<file path="config.mk">
export PLATFORM = ihp-sg13g2
export DESIGN_NAME = id_ex_stage
export DESIGN_NICKNAME = d
export VERILOG_FILES = /design/src/rtl/id_ex_stage.sv
export SDC_FILE = /design/constraint.sdc
export NUM_CORES = 1
export LEC_CHECK = 0
export ABC_AREA = 1
export CAP_MARGIN = 20
export CELL_PAD_IN_SITES_DETAIL_PLACEMENT = 0
export CELL_PAD_IN_SITES_GLOBAL_PLACEMENT = 1
export CORE_MARGIN = 24
export CORE_UTILIZATION = 45
export CTS_CLUSTER_SIZE = 6
export DETAILED_ROUTE_END_ITERATION = 10
export DONT_BUFFER_PORTS = 1
export PLACE_DENSITY = 0.86
export RECOVER_POWER = 50
export SYNTH_ARGS = -nofsm -noshare
export SYNTH_HDL_FRONTEND = slang
export SYNTH_SLANG_ARGS = --single-unit
</file>
<file path="constraint.sdc">
create_clock -name clk -period 10.8 [get_ports clk]
set_clock_uncertainty 0.1 [all_clocks]
set_input_delay 3.24 -clock clk [delete_from_list [all_inputs] [get_ports clk]]
set_output_delay 3.24 -clock clk [all_outputs]
set_load 0.05 [all_outputs]
</file>
<file path="src/rtl/id_ex_stage.sv">
// id_ex_stage
//   Pipeline register between decode and execute. It holds one instruction,
//   stalls on load-use hazards by inserting a single bubble, honours
//   backpressure from execute, and can be squashed by flush.
//
// Handshake: a transfer from decode happens on a rising edge where
// id_valid && id_ready. The stage presents an instruction to execute while
// ex_valid; it leaves on an edge where ex_valid && ex_ready. While
// ex_valid && !ex_ready, every ex_* output holds steady.
//
// Ports
//   clk, rst                      clock, asynchronous active-high reset
//   flush                         squash the held instruction / the decode slot
//   id_valid / id_ready           decode-side handshake
//   id_pc, id_imm                 instruction PC, extended immediate
//   id_rs_addr/id_rt_addr         source register numbers
//   id_rs_used/id_rt_used         instruction actually reads rs / rt
//   id_rs_value/id_rt_value       operand values from the decode bypass
//   id_alu_op                     ALU operation (ALU_OP_W bits)
//   id_dst_en/id_dst_addr         writeback enable / destination
//   id_is_load                    instruction is a load
//   ex_valid / ex_ready           execute-side handshake
//   ex_*                          registered copies of the id_* fields
//   bubble_count                  saturating count of load-use bubbles
module id_ex_stage #(
    parameter int ALU_OP_W = 6
) (
    input  logic                clk,
    input  logic                rst,
    input  logic                flush,
    input  logic                id_valid,
    output logic                id_ready,
    input  logic [31:0]         id_pc,
    input  logic [31:0]         id_imm,
    input  logic [4:0]          id_rs_addr,
    input  logic [4:0]          id_rt_addr,
    input  logic                id_rs_used,
    input  logic                id_rt_used,
    input  logic [31:0]         id_rs_value,
    input  logic [31:0]         id_rt_value,
    input  logic [ALU_OP_W-1:0] id_alu_op,
    input  logic                id_dst_en,
    input  logic [4:0]          id_dst_addr,
    input  logic                id_is_load,
    input  logic                ex_ready,
    output logic                ex_valid,
    output logic [31:0]         ex_pc,
    output logic [31:0]         ex_imm,
    output logic [31:0]         ex_rs_value,
    output logic [31:0]         ex_rt_value,
    output logic [ALU_OP_W-1:0] ex_alu_op,
    output logic                ex_dst_en,
    output logic [4:0]          ex_dst_addr,
    output logic                ex_is_load,
    output logic [31:0]         bubble_count
);

    typedef enum logic {
        EMPTY = 1'b0,
        FULL  = 1'b1
    } state_t;

    state_t              state_q, state_d;
    logic                load_en;
    logic                bubble_inc;
    logic                advance;
    logic                hazard;

    logic [31:0]         pc_q, imm_q, rs_value_q, rt_value_q;
    logic [ALU_OP_W-1:0] alu_op_q;
    logic                dst_en_q, is_load_q;
    logic [4:0]          dst_addr_q;
    logic [31:0]         bubble_count_q;

    assign ex_valid = (state_q == FULL);

    // The slot frees up this cycle if it is empty or its occupant is leaving.
    assign advance = !ex_valid || ex_ready;

    // A load in execute has not produced its data yet; a consumer in decode
    // must wait one cycle so the memory-stage bypass can supply it.
    // Register 0 is hardwired and never creates a dependency.
    assign hazard = ex_valid && is_load_q && dst_en_q && (dst_addr_q != 5'd0) &&
                    ((id_rs_used && (id_rs_addr == dst_addr_q)) ||
                     (id_rt_used && (id_rt_addr == dst_addr_q)));

    assign id_ready = advance && !hazard && !flush;

    always_comb begin
        state_d    = state_q;
        load_en    = 1'b0;
        bubble_inc = 1'b0;
        if (flush) begin
            state_d = EMPTY;
        end else if (advance && id_valid && !hazard) begin
            state_d = FULL;
            load_en = 1'b1;
        end else if (advance) begin
            // Nothing accepted (or hazard): the slot drains to a bubble.
            state_d    = EMPTY;
            bubble_inc = id_valid && hazard;
        end
    end

    always_ff @(posedge clk or posedge rst) begin
        if (rst) begin
            state_q <= EMPTY;
        end else begin
            state_q <= state_d;
        end
    end

    // Payload only changes on an accepted transfer; flush and bubbles leave
    // it untouched since ex_valid already marks it as dead.
    always_ff @(posedge clk or posedge rst) begin
        if (rst) begin
            pc_q       <= '0;
            imm_q      <= '0;
            rs_value_q <= '0;
            rt_value_q <= '0;
            alu_op_q   <= '0;
            dst_en_q   <= 1'b0;
            dst_addr_q <= '0;
            is_load_q  <= 1'b0;
        end else if (load_en) begin
            pc_q       <= id_pc;
            imm_q      <= id_imm;
            rs_value_q <= id_rs_value;
            rt_value_q <= id_rt_value;
            alu_op_q   <= id_alu_op;
            dst_en_q   <= id_dst_en;
            dst_addr_q <= id_dst_addr;
            is_load_q  <= id_is_load;
        end
    end

    always_ff @(posedge clk or posedge rst) begin
        if (rst) begin
            bubble_count_q <= '0;
        end else if (bubble_inc && (bubble_count_q != 32'hFFFF_FFFF)) begin
            bubble_count_q <= bubble_count_q + 32'd1;
        end
    end

    assign ex_pc        = pc_q;
    assign ex_imm       = imm_q;
    assign ex_rs_value  = rs_value_q;
    assign ex_rt_value  = rt_value_q;
    assign ex_alu_op    = alu_op_q;
    assign ex_dst_en    = dst_en_q;
    assign ex_dst_addr  = dst_addr_q;
    assign ex_is_load   = is_load_q;
    assign bubble_count = bubble_count_q;

endmodule

</file>
==> results of run 1 <==
==> where the power goes <==
part           switching, W  total (W)  internal, W
sequential         0.000206    0.00118     0.000976
combinational     0.0000309  0.0000862    0.0000553
clock              0.000206   0.000650     0.000443
total              0.000442    0.00192      0.00147
==> critical path: cells and delay by family <==
kind	cells	cell delay, ps
AOI/OAI and AO/OA	1	60
xor gates and xnor gates	1	70
and+or+nand+nor	5	730
==> routing by layer <==
metal	track usage [%]	vias up	wire [um]
Metal5	0	-	0
Metal4	0.6736	0	982
Metal3	12.99	61	13390
Metal2	20.15	2078	16120
Metal1	-	2181	-
==> stage by stage <==
step | worst slack [ps] | power, W
detailed placement | 3354 | 0.001276
global route | 3237 | 0.001974
CTS | 3357 | 0.001928
global placement | 3369 | 0.001272
finish | 3352 | 0.001918
floorplan | 3457 | 0.001237
==> cell families (layout without fill, tap and decap cells) <==
family	after synthesis	in the layout	share of synthesized area, %
DFF	174	174	63.59
and+or+nand+nor	156	156	11.11
muxes	140	140	18.95
buffers and inverters	42	138	2.369
xor gates and xnor gates	33	33	3.573
AOI/OAI and AO/OA	6	6	0.4061
==> final timing paths <==
kind	start	end	slack, ps	depth (start not counted)
max in group asynchronous	rst	ex_imm[7]	6320	6
min reg2reg	bubble_count[13]	bubble_count[13]	360	2
max	id_rs_addr[2]	id_ready	3350	7
max reg2reg	bubble_count[0]	bubble_count[15]	6860	18
min	bubble_count[13]	bubble_count[13]	360	2
min in group asynchronous	rst	ex_rt_value[13]	3120	1
==> cells in the mapped netlist <==
cell type	number	area share, %
nand3_1	10	0.68
xnor2_1	24	2.6
nor2_2	1	0.081
a21oi_1	3	0.20
buf_8	3	0.53
nor2_1	8	0.43
inv_1	20	0.81
nor4_1	2	0.16
buf_1	19	1.0
xor2_1	9	0.97
nand2_2	62	5.0
o21ai_1	3	0.20
mux2_1	140	19
nand2b_1	7	0.47
nand4_1	7	0.57
dfrbpq_1	174	64
nor3_1	3	0.20
nand2_1	43	2.3
nor3_2	5	0.61
nor2b_1	8	0.54
==> sequential cells by signal, summed over array words and instances (netlist names) <==
name and count:
ex_dst_addr 5, ex_imm 32, ex_alu_op 6, ex_valid 1, bubble_count 32, ex_pc 32
ex_rt_value 32, ex_rs_value 32, ex_is_load 1, ex_dst_en 1
==> cells in the final DEF (no fill, tap or decap) <==
cell type,netlist,layout
dfrbpq_1,174,174
mux2_1,140,140
nand2_2,62,62
buf_1,19,55
nand2_1,43,43
inv_1,20,34
buf_8,3,33
xnor2_1,24,24
buf_16,0,16
nand3_1,10,10
xor2_1,9,9
nor2_1,8,8
nor2b_1,8,8
nand2b_1,7,7
nand4_1,7,7
nor3_2,5,5
nor3_1,3,3
a21oi_1,3,3
o21ai_1,3,3
nor4_1,2,2
nor2_2,1,1
==> final cells by class <==
class | count | area (um^2)
Sequential cell | 174 | 8524
Inverter | 20 | 108.9
Multi-Input combinational cell | 335 | 4563
Clock buffer | 49 | 1504
Timing Repair Buffer | 55 | 399.2
Fill cell | 1496 | 14140
Clock inverter | 14 | 76.20
==> flow_summary.json, run 1 <==
{
  "syn_avg_cell_area_um2": 24.33,
  "grt_setup_unrepaired": "false",
  "cp_common_cell": "nand4_1",
  "ant_nets": 0,
  "p_leak_nw": 1007,
  "slew_violations": 0,
  "placed_area_mm2": 0.01360,
  "cap_violations": 0,
  "grt_pass1_vias": 4614,
  "routed-via-count": 4320,
  "fmax_mhz": 134.3,
  "cts_htree_levels": 5,
  "setup_viol": 0,
  "status": "complete, but fails checks",
  "finalCritPeriodShare_pct": 68.96,
  "postCtsSetupBuffers": 0,
  "firstDrtPassIters": 4,
  "dieArea_mm2": 0.04866,
  "relSlewSlack_pct": 82.12,
  "taps": 0,
  "clk_pin_slew_worst_paths_ps": 30,
  "start_util_pct": 45.73,
  "synth_cell_types": 20,
  "tightestPinTransition_ps": 448.3,
  "area_growth_pct": 13.21,
  "grt_antenna_before_repair": 0,
  "grt_max_degree": 17,
  "yosysWarningCount": 1,
  "fin_nets": 793,
  "crit_type": "input pin to output pin",
  "hold_viol_final": 0,
  "design_area_mm2": 0.01518,
  "grt_usage_pct": 8.247,
  "max_stage_delay_ps": 240,
  "rows": 45,
  "gp_congestion": 0.6136,
  "ctsLongestPathBuffers": 3,
  "wl_um": 30490,
  "grt-ovfl-total": 0,
  "core_mm2": 0.02931,
  "hold_class": "flip-flop to flip-flop",
  "path_cells": "xnor2_1 > nand3_1 > nor4_1 > nand4_1 > o21ai_1 > nand4_1 > nor2b_1",
  "cts_tree": "done",
  "syn_inst": 551,
  "holdWs_ps": 359.0,
  "port_buffers": 0,
  "die_w_um": 220.6,
  "synth_nets": 709,
  "cp-start-kind": "input pin",
  "crit_arrival_ps": 4110,
  "drt-initial-drc-count": 228,
  "min_period_ps": 7448,
  "hpwl_um": 25150,
  "placed_cells": 584,
  "cts_hold_buf": 0,
  "worst_setup_path_end_kind": "output pin",
  "numCtsBuffers": 49,
  "crit_fanout": 3,
  "failed_checks": "fanout limit",
  "pin_count": 333,
  "antenna_cells": 0,
  "viasPerCell": 6.677,
  "cts-resized-gates": 0,
  "power_density_mw_per_mm2": 126.4,
  "drv_fanout": 1,
  "cts_root_buf": "buf_8",
  "fin_cells": 647,
  "slowest_stage": "nor2b_1",
  "synth.ff_latch_count": 174,
  "cp.required_ps": 7460,
  "synth-seq-area-share_pct": 63.59,
  "netlist_area_mm2": 0.01340,
  "grt_pass1_wl_um": 42930,
  "setup_tns_ps": 0,
  "postLayoutCoreUtil_pct": 51.77,
  "die_h_um": 220.6,
  "cts_sinks": 174,
  "drive_gt1_share_pct": 18.08,
  "clk_latency_ps": 380,
  "drc_errors": 0,
  "ir_drop_uv": 956.0,
  "wl_per_cell_um": 47.12
}
(Power assumes the default switching activity.)
==> run 2: changes to the inputs <==
- clock period: 10.8 -> 7 ns (I/O delays scaled with it)
==> flow_summary.json, run 2 (synthesized netlist as in run 1, its figures left out) <==
{
  "port_buffers": 0,
  "relSlewSlack_pct": 80.94,
  "wl_per_cell_um": 47.25,
  "antenna_cells": 0,
  "ctsLongestPathBuffers": 3,
  "crit_fanout": 3,
  "reg2reg_depth": 17,
  "routed-via-count": 4396,
  "hold_viol_final": 0,
  "rrSetupSlack_ps": 3180,
  "hpwl_um": 25090,
  "cts_sinks": 174,
  "viasPerCell": 6.784,
  "postCtsSetupBuffers": 0,
  "fin_nets": 794,
  "pin_count": 333,
  "die_w_um": 220.6,
  "cts_tree": "done",
  "wl_metal3_um": 13620,
  "die_h_um": 220.6,
  "wl_um": 30620,
  "power_density_mw_per_mm2": 194.8,
  "core_mm2": 0.02931,
  "grt_setup_unrepaired": "false",
  "clk_latency_ps": 370,
  "layout_commonest_cell": "dfrbpq_1",
  "cap_violations": 0,
  "drive_gt1_share_pct": 18.06,
  "grt_pass1_wl_um": 42820,
  "hold_class": "flip-flop to flip-flop",
  "hold_start": "bubble_count[8]",
  "setup_tns_ps": 0,
  "min_period_ps": 5182,
  "grt_max_degree": 17,
  "cts-resized-gates": 0,
  "cp.required_ps": 4800,
  "clk_pin_slew_worst_paths_ps": 20,
  "gp_congestion": 0.6170,
  "drt-initial-drc-count": 184,
  "start_util_pct": 45.73,
  "reg2reg_to": "bubble_count[16]",
  "final_cell_mix": "dfrbpq_1 (174), mux2_1 (140), nand2_2 (62)",
  "status": "complete, but fails checks",
  "cts_root_buf": "buf_8",
  "drc_errors": 0,
  "ir_drop_uv": 3175,
  "fillCellCount": 1488,
  "grt-ovfl-total": 0,
  "failed_checks": "fanout limit",
  "grt_antenna_before_repair": 0,
  "finalCritPeriodShare_pct": 74.02,
  "dieArea_mm2": 0.04866,
  "p_leak_nw": 1008,
  "firstDrtPassIters": 4,
  "area_growth_pct": 13.26,
  "route.metal4.wl_um": 780,
  "wl_metal2_um": 16220,
  "setup_viol": 0,
  "slew_violations": 0,
  "crit_type": "input pin to output pin",
  "cts_htree_levels": 5,
  "ant_nets": 0,
  "hold_depth": 2,
  "rr_startpoint": "bubble_count[1]",
  "cp-start-kind": "input pin",
  "grt_pass1_vias": 4647,
  "postLayoutCoreUtil_pct": 51.80,
  "taps": 0,
  "crit_arrival_ps": 2980,
  "tightestPinTransition_ps": 478.0,
  "numCtsBuffers": 49,
  "worst_setup_path_end_kind": "output pin",
  "rows": 45,
  "cts_hold_buf": 0,
  "fmax_mhz": 193.0,
  "grt_usage_pct": 8.263,
  "min_to": "bubble_count[8]",
  "drv_fanout": 1
}
run 2: changes by cell type in the layout (fill, tap and decap cells not counted):
| cell | before | now |
|---|---|---|
| buf_1 | 55 | 56 |
run 2: how the worst max path moves through the flow:
stage	from	to	slack (ps)	depth (start not counted)
after global placement	id_rs_addr[2]	id_ready	1830	7
after detailed placement	id_rs_addr[2]	id_ready	1830	7
after global routing	id_rs_addr[2]	id_ready	1720	7
after CTS	id_rs_addr[2]	id_ready	1830	7
final	id_rs_addr[2]	id_ready	1820	7
after floorplan	rst	bubble_count[0]	1640	1
run 2: metrics by stage:
stage          power, W  hold WS (ps)  cells  setup slack, ps  cell area (um^2)
5_1_grt        0.003041         385.4    648             1723             15180
3_5_place_dp   0.001969         361.0    585             1835             13600
4_1_cts        0.002977         368.0    648             1832             15180
6_report       0.002957         363.1    648             1818             15180
2_1_floorplan  0.001909         321.6    551             1635             13400
3_3_place_gp   0.001962         351.5    585             1830             13600
run 2: where the power goes:
group,total (W),internal [W],switching [W]
clock,0.00100,0.000683,0.000318
combinational,0.000133,0.0000853,0.0000480
sequential,0.00182,0.00151,0.000317
run 2: final cells by class:
cell class | count | area [um^2] | share of cell area [%]
Clock inverter | 14 | 76.20 | 0.5019
Inverter | 20 | 108.9 | 0.7170
Sequential cell | 174 | 8524 | 56.14
Clock buffer | 49 | 1504 | 9.907
Multi-Input combinational cell | 335 | 4563 | 30.05
Timing Repair Buffer | 56 | 406.4 | 2.677
run 2: routing by layer:
layer | track usage (%) | vias up | part of all wire, %
Metal3 | 13.10 | 77 | 44
Metal2 | 20.49 | 2135 | 53
Metal4 | 0.2731 | 0 | 2.5
Metal5 | 0 | - | 0
Metal1 | - | 2184 | -
run 2: worst max-delay path, stage by stage:
cell     delay [ps]
xnor2_1          70
nand3_1          90
nor4_1          120
nand4_1         120
o21ai_1          70
nand4_1         160
nor2b_1         250
==> run 3: changes to the inputs <==
- ABC_AREA: 1 -> 0
- PLACE_DENSITY: 0.86 -> 0.89
- clock period: 7 -> 4.5 ns (I/O delays scaled with it)
==> flow_summary.json, run 3 <==
{
  "p_sw_w": 0.001158,
  "crit_type": "input pin to output pin",
  "grt_pass1_vias": 4461,
  "cp-start-kind": "input pin",
  "ant_nets": 0,
  "tightestPinTransition_ps": 468.3,
  "drv_fanout": 1,
  "wl_metal3_um": 14100,
  "failed_checks": "fanout limit",
  "power_density_mw_per_mm2": 327.9,
  "synth-seq-area-share_pct": 65.37,
  "layout_commonest_cell": "dfrbpq_1",
  "yosysTopAreaCell": "dfrbpq_1",
  "yosys-top-cells-count": "dfrbpq_1 (174), mux2_1 (143), xnor2_1 (23)",
  "synth_top_area_share_pct": 65.37,
  "wl_um": 28890,
  "postCtsSetupBuffers": 0,
  "clkPwrFrac_pct": 32.6,
  "drive_gt1_share_pct": 9.397,
  "syn_avg_cell_area_um2": 27.86,
  "synth.ff_latch_count": 174,
  "setup_tns_ps": 0,
  "ir_drop_uv": 4329,
  "synth.area.top_cells": "dfrbpq_1 (65%), mux2_1 (20%), xnor2_1 (2.6%), xor2_1 (1.7%), buf_8 (1.6%)",
  "cts_hold_buf": 0,
  "grt_antenna_before_repair": 0,
  "drc_errors": 0,
  "postLayoutCoreUtil_pct": 51.57,
  "fin_nets": 710,
  "hpwl_um": 23880,
  "p_int_w": 0.003621,
  "grt_setup_unrepaired": "false",
  "die_h_um": 218.2,
  "cts_tree": "done",
  "yosysMostFrequentCell": "dfrbpq_1",
  "post-place-ws_ps": 638.8,
  "ys.flop_type": "dfrbpq_1",
  "p_seq_share_pct": 62.1,
  "cts_htree_levels": 5,
  "area_growth_pct": 11.76,
  "wl_metal2_um": 14740,
  "hold_class": "flip-flop to flip-flop",
  "gp_congestion": 0.6485,
  "wl_per_cell_um": 51.23,
  "die_w_um": 218.2,
  "taps": 0,
  "cts_root_buf": "buf_8",
  "start_util_pct": 46.14,
  "p_comb_share_pct": 5.3,
  "design_area_mm2": 0.01457,
  "ctsLongestPathBuffers": 3,
  "cts-resized-gates": 0,
  "numCtsBuffers": 49,
  "dieArea_mm2": 0.04762,
  "slew_violations": 0,
  "finalCritPeriodShare_pct": 84.77,
  "switching_share_pct": 24.22,
  "placed_area_mm2": 0.01305,
  "cp.required_ps": 3050,
  "p_leak_nw": 978.3,
  "status": "complete, but fails checks",
  "clk_pin_slew_worst_paths_ps": 30,
  "viasPerCell": 7.060,
  "syn_inst": 468,
  "min_period_ps": 3814,
  "setup_viol": 0,
  "hold_viol_final": 0,
  "antenna_cells": 0,
  "routed-via-count": 3982,
  "synth_nets": 626,
  "relSlewSlack_pct": 81.32,
  "final_cell_mix": "dfrbpq_1 (174), mux2_1 (143), buf_1 (55)",
  "netlist_area_mm2": 0.01304,
  "fmax_mhz": 262.2,
  "synth_cell_types": 29,
  "clk_latency_ps": 380,
  "worst_setup_path_end_kind": "output pin",
  "grt-ovfl-total": 0,
  "core_mm2": 0.02826,
  "top_layer_used": "Metal4",
  "yosysWarningCount": 1,
  "grt_max_degree": 17,
  "rows": 44,
  "port_buffers": 0,
  "crit_fanout": 6,
  "pin_count": 333,
  "grt_usage_pct": 7.927,
  "drt-initial-drc-count": 161,
  "crit_arrival_ps": 2360,
  "cap_violations": 0,
  "firstDrtPassIters": 4,
  "route.metal4.wl_um": 52,
  "cts_sinks": 174,
  "grt_pass1_wl_um": 40690,
  "fin_ws_ps": 685.5
}
==> run 3: changes by cell type after synthesis, sizes merged, moves of 6 or more <==
cell	before	now
nor4	2	8
xor2	9	15
and2	0	12
nand4	7	16
nor2b	8	1
nor3	8	2
and4	0	8
inv	20	4
nand2	105	10
==> run 3: per-stage QoR <==
stage	total power (W)	hold WS [ps]	cells
finish	0.004779	346.7	564
global route	0.004912	367.3	564
CTS	0.004804	353.6	564
detailed placement	0.003242	346.3	501
global placement	0.003227	338.2	501
floorplan	0.003133	316.5	468
==> run 3: power by group through the flow <==
stage | clock network [W] | registers [W] | logic, W
6_report | 0.00156 | 0.00297 | 0.000253
5_1_grt | 0.00165 | 0.00299 | 0.000273
2_1_floorplan | 0 | 0.00290 | 0.000231
3_3_place_gp | 0 | 0.00299 | 0.000242
3_5_place_dp | 0 | 0.00298 | 0.000257
4_1_cts | 0.00157 | 0.00297 | 0.000255
==> run 3: logic make-up (layout without fill, tap and decap cells) <==
group / count (synthesis) / after routing / synth area share [%]
compound gates: 7 / 7 / 0.5284
xor+xnor: 38 / 38 / 4.230
buf+inv: 28 / 124 / 3.451
flops: 174 / 174 / 65.37
mux: 143 / 143 / 19.90
simple gates: 78 / 78 / 6.526
==> run 3: path summary, 6_finish.rpt <==
path                                        from                to  slack [ps]  cells past startpoint
worst max-delay path               id_rs_addr[1]          id_ready         690                      6
worst min-delay path            bubble_count[19]  bubble_count[19]         350                      1
worst max register to register    ex_dst_addr[1]         ex_pc[23]        2190                     10
worst min register to register  bubble_count[19]  bubble_count[19]         350                      1
max in group asynchronous                    rst         ex_pc[24]        2240                      5
min in group asynchronous                    rst         ex_imm[9]        1260                      2
==> run 3: area by class of cell <==
| type | count | area, um^2 |
|---|---|---|
| Fill cell | 1401 | 13690 |
| Sequential cell | 174 | 8524 |
| Multi-Input combinational cell | 266 | 4015 |
| Clock buffer | 49 | 1504 |
| Timing Repair Buffer | 57 | 431.8 |
| Clock inverter | 14 | 76.20 |
| Inverter | 4 | 21.77 |
==> run 3: worst max-delay path, cell delays in order <==
cell	delay, ps
xor2_1	90
nor4_1	190
a22oi_1	180
or2_1	210
nand2_1	70
a21oi_1	280
==> run 3: metal layers <==
metal | GRT usage, % | up-vias
Metal3 | 13.85 | 28
Metal4 | 0 | 0
Metal5 | 0 | -
Metal2 | 18.27 | 1961
Metal1 | - | 1993
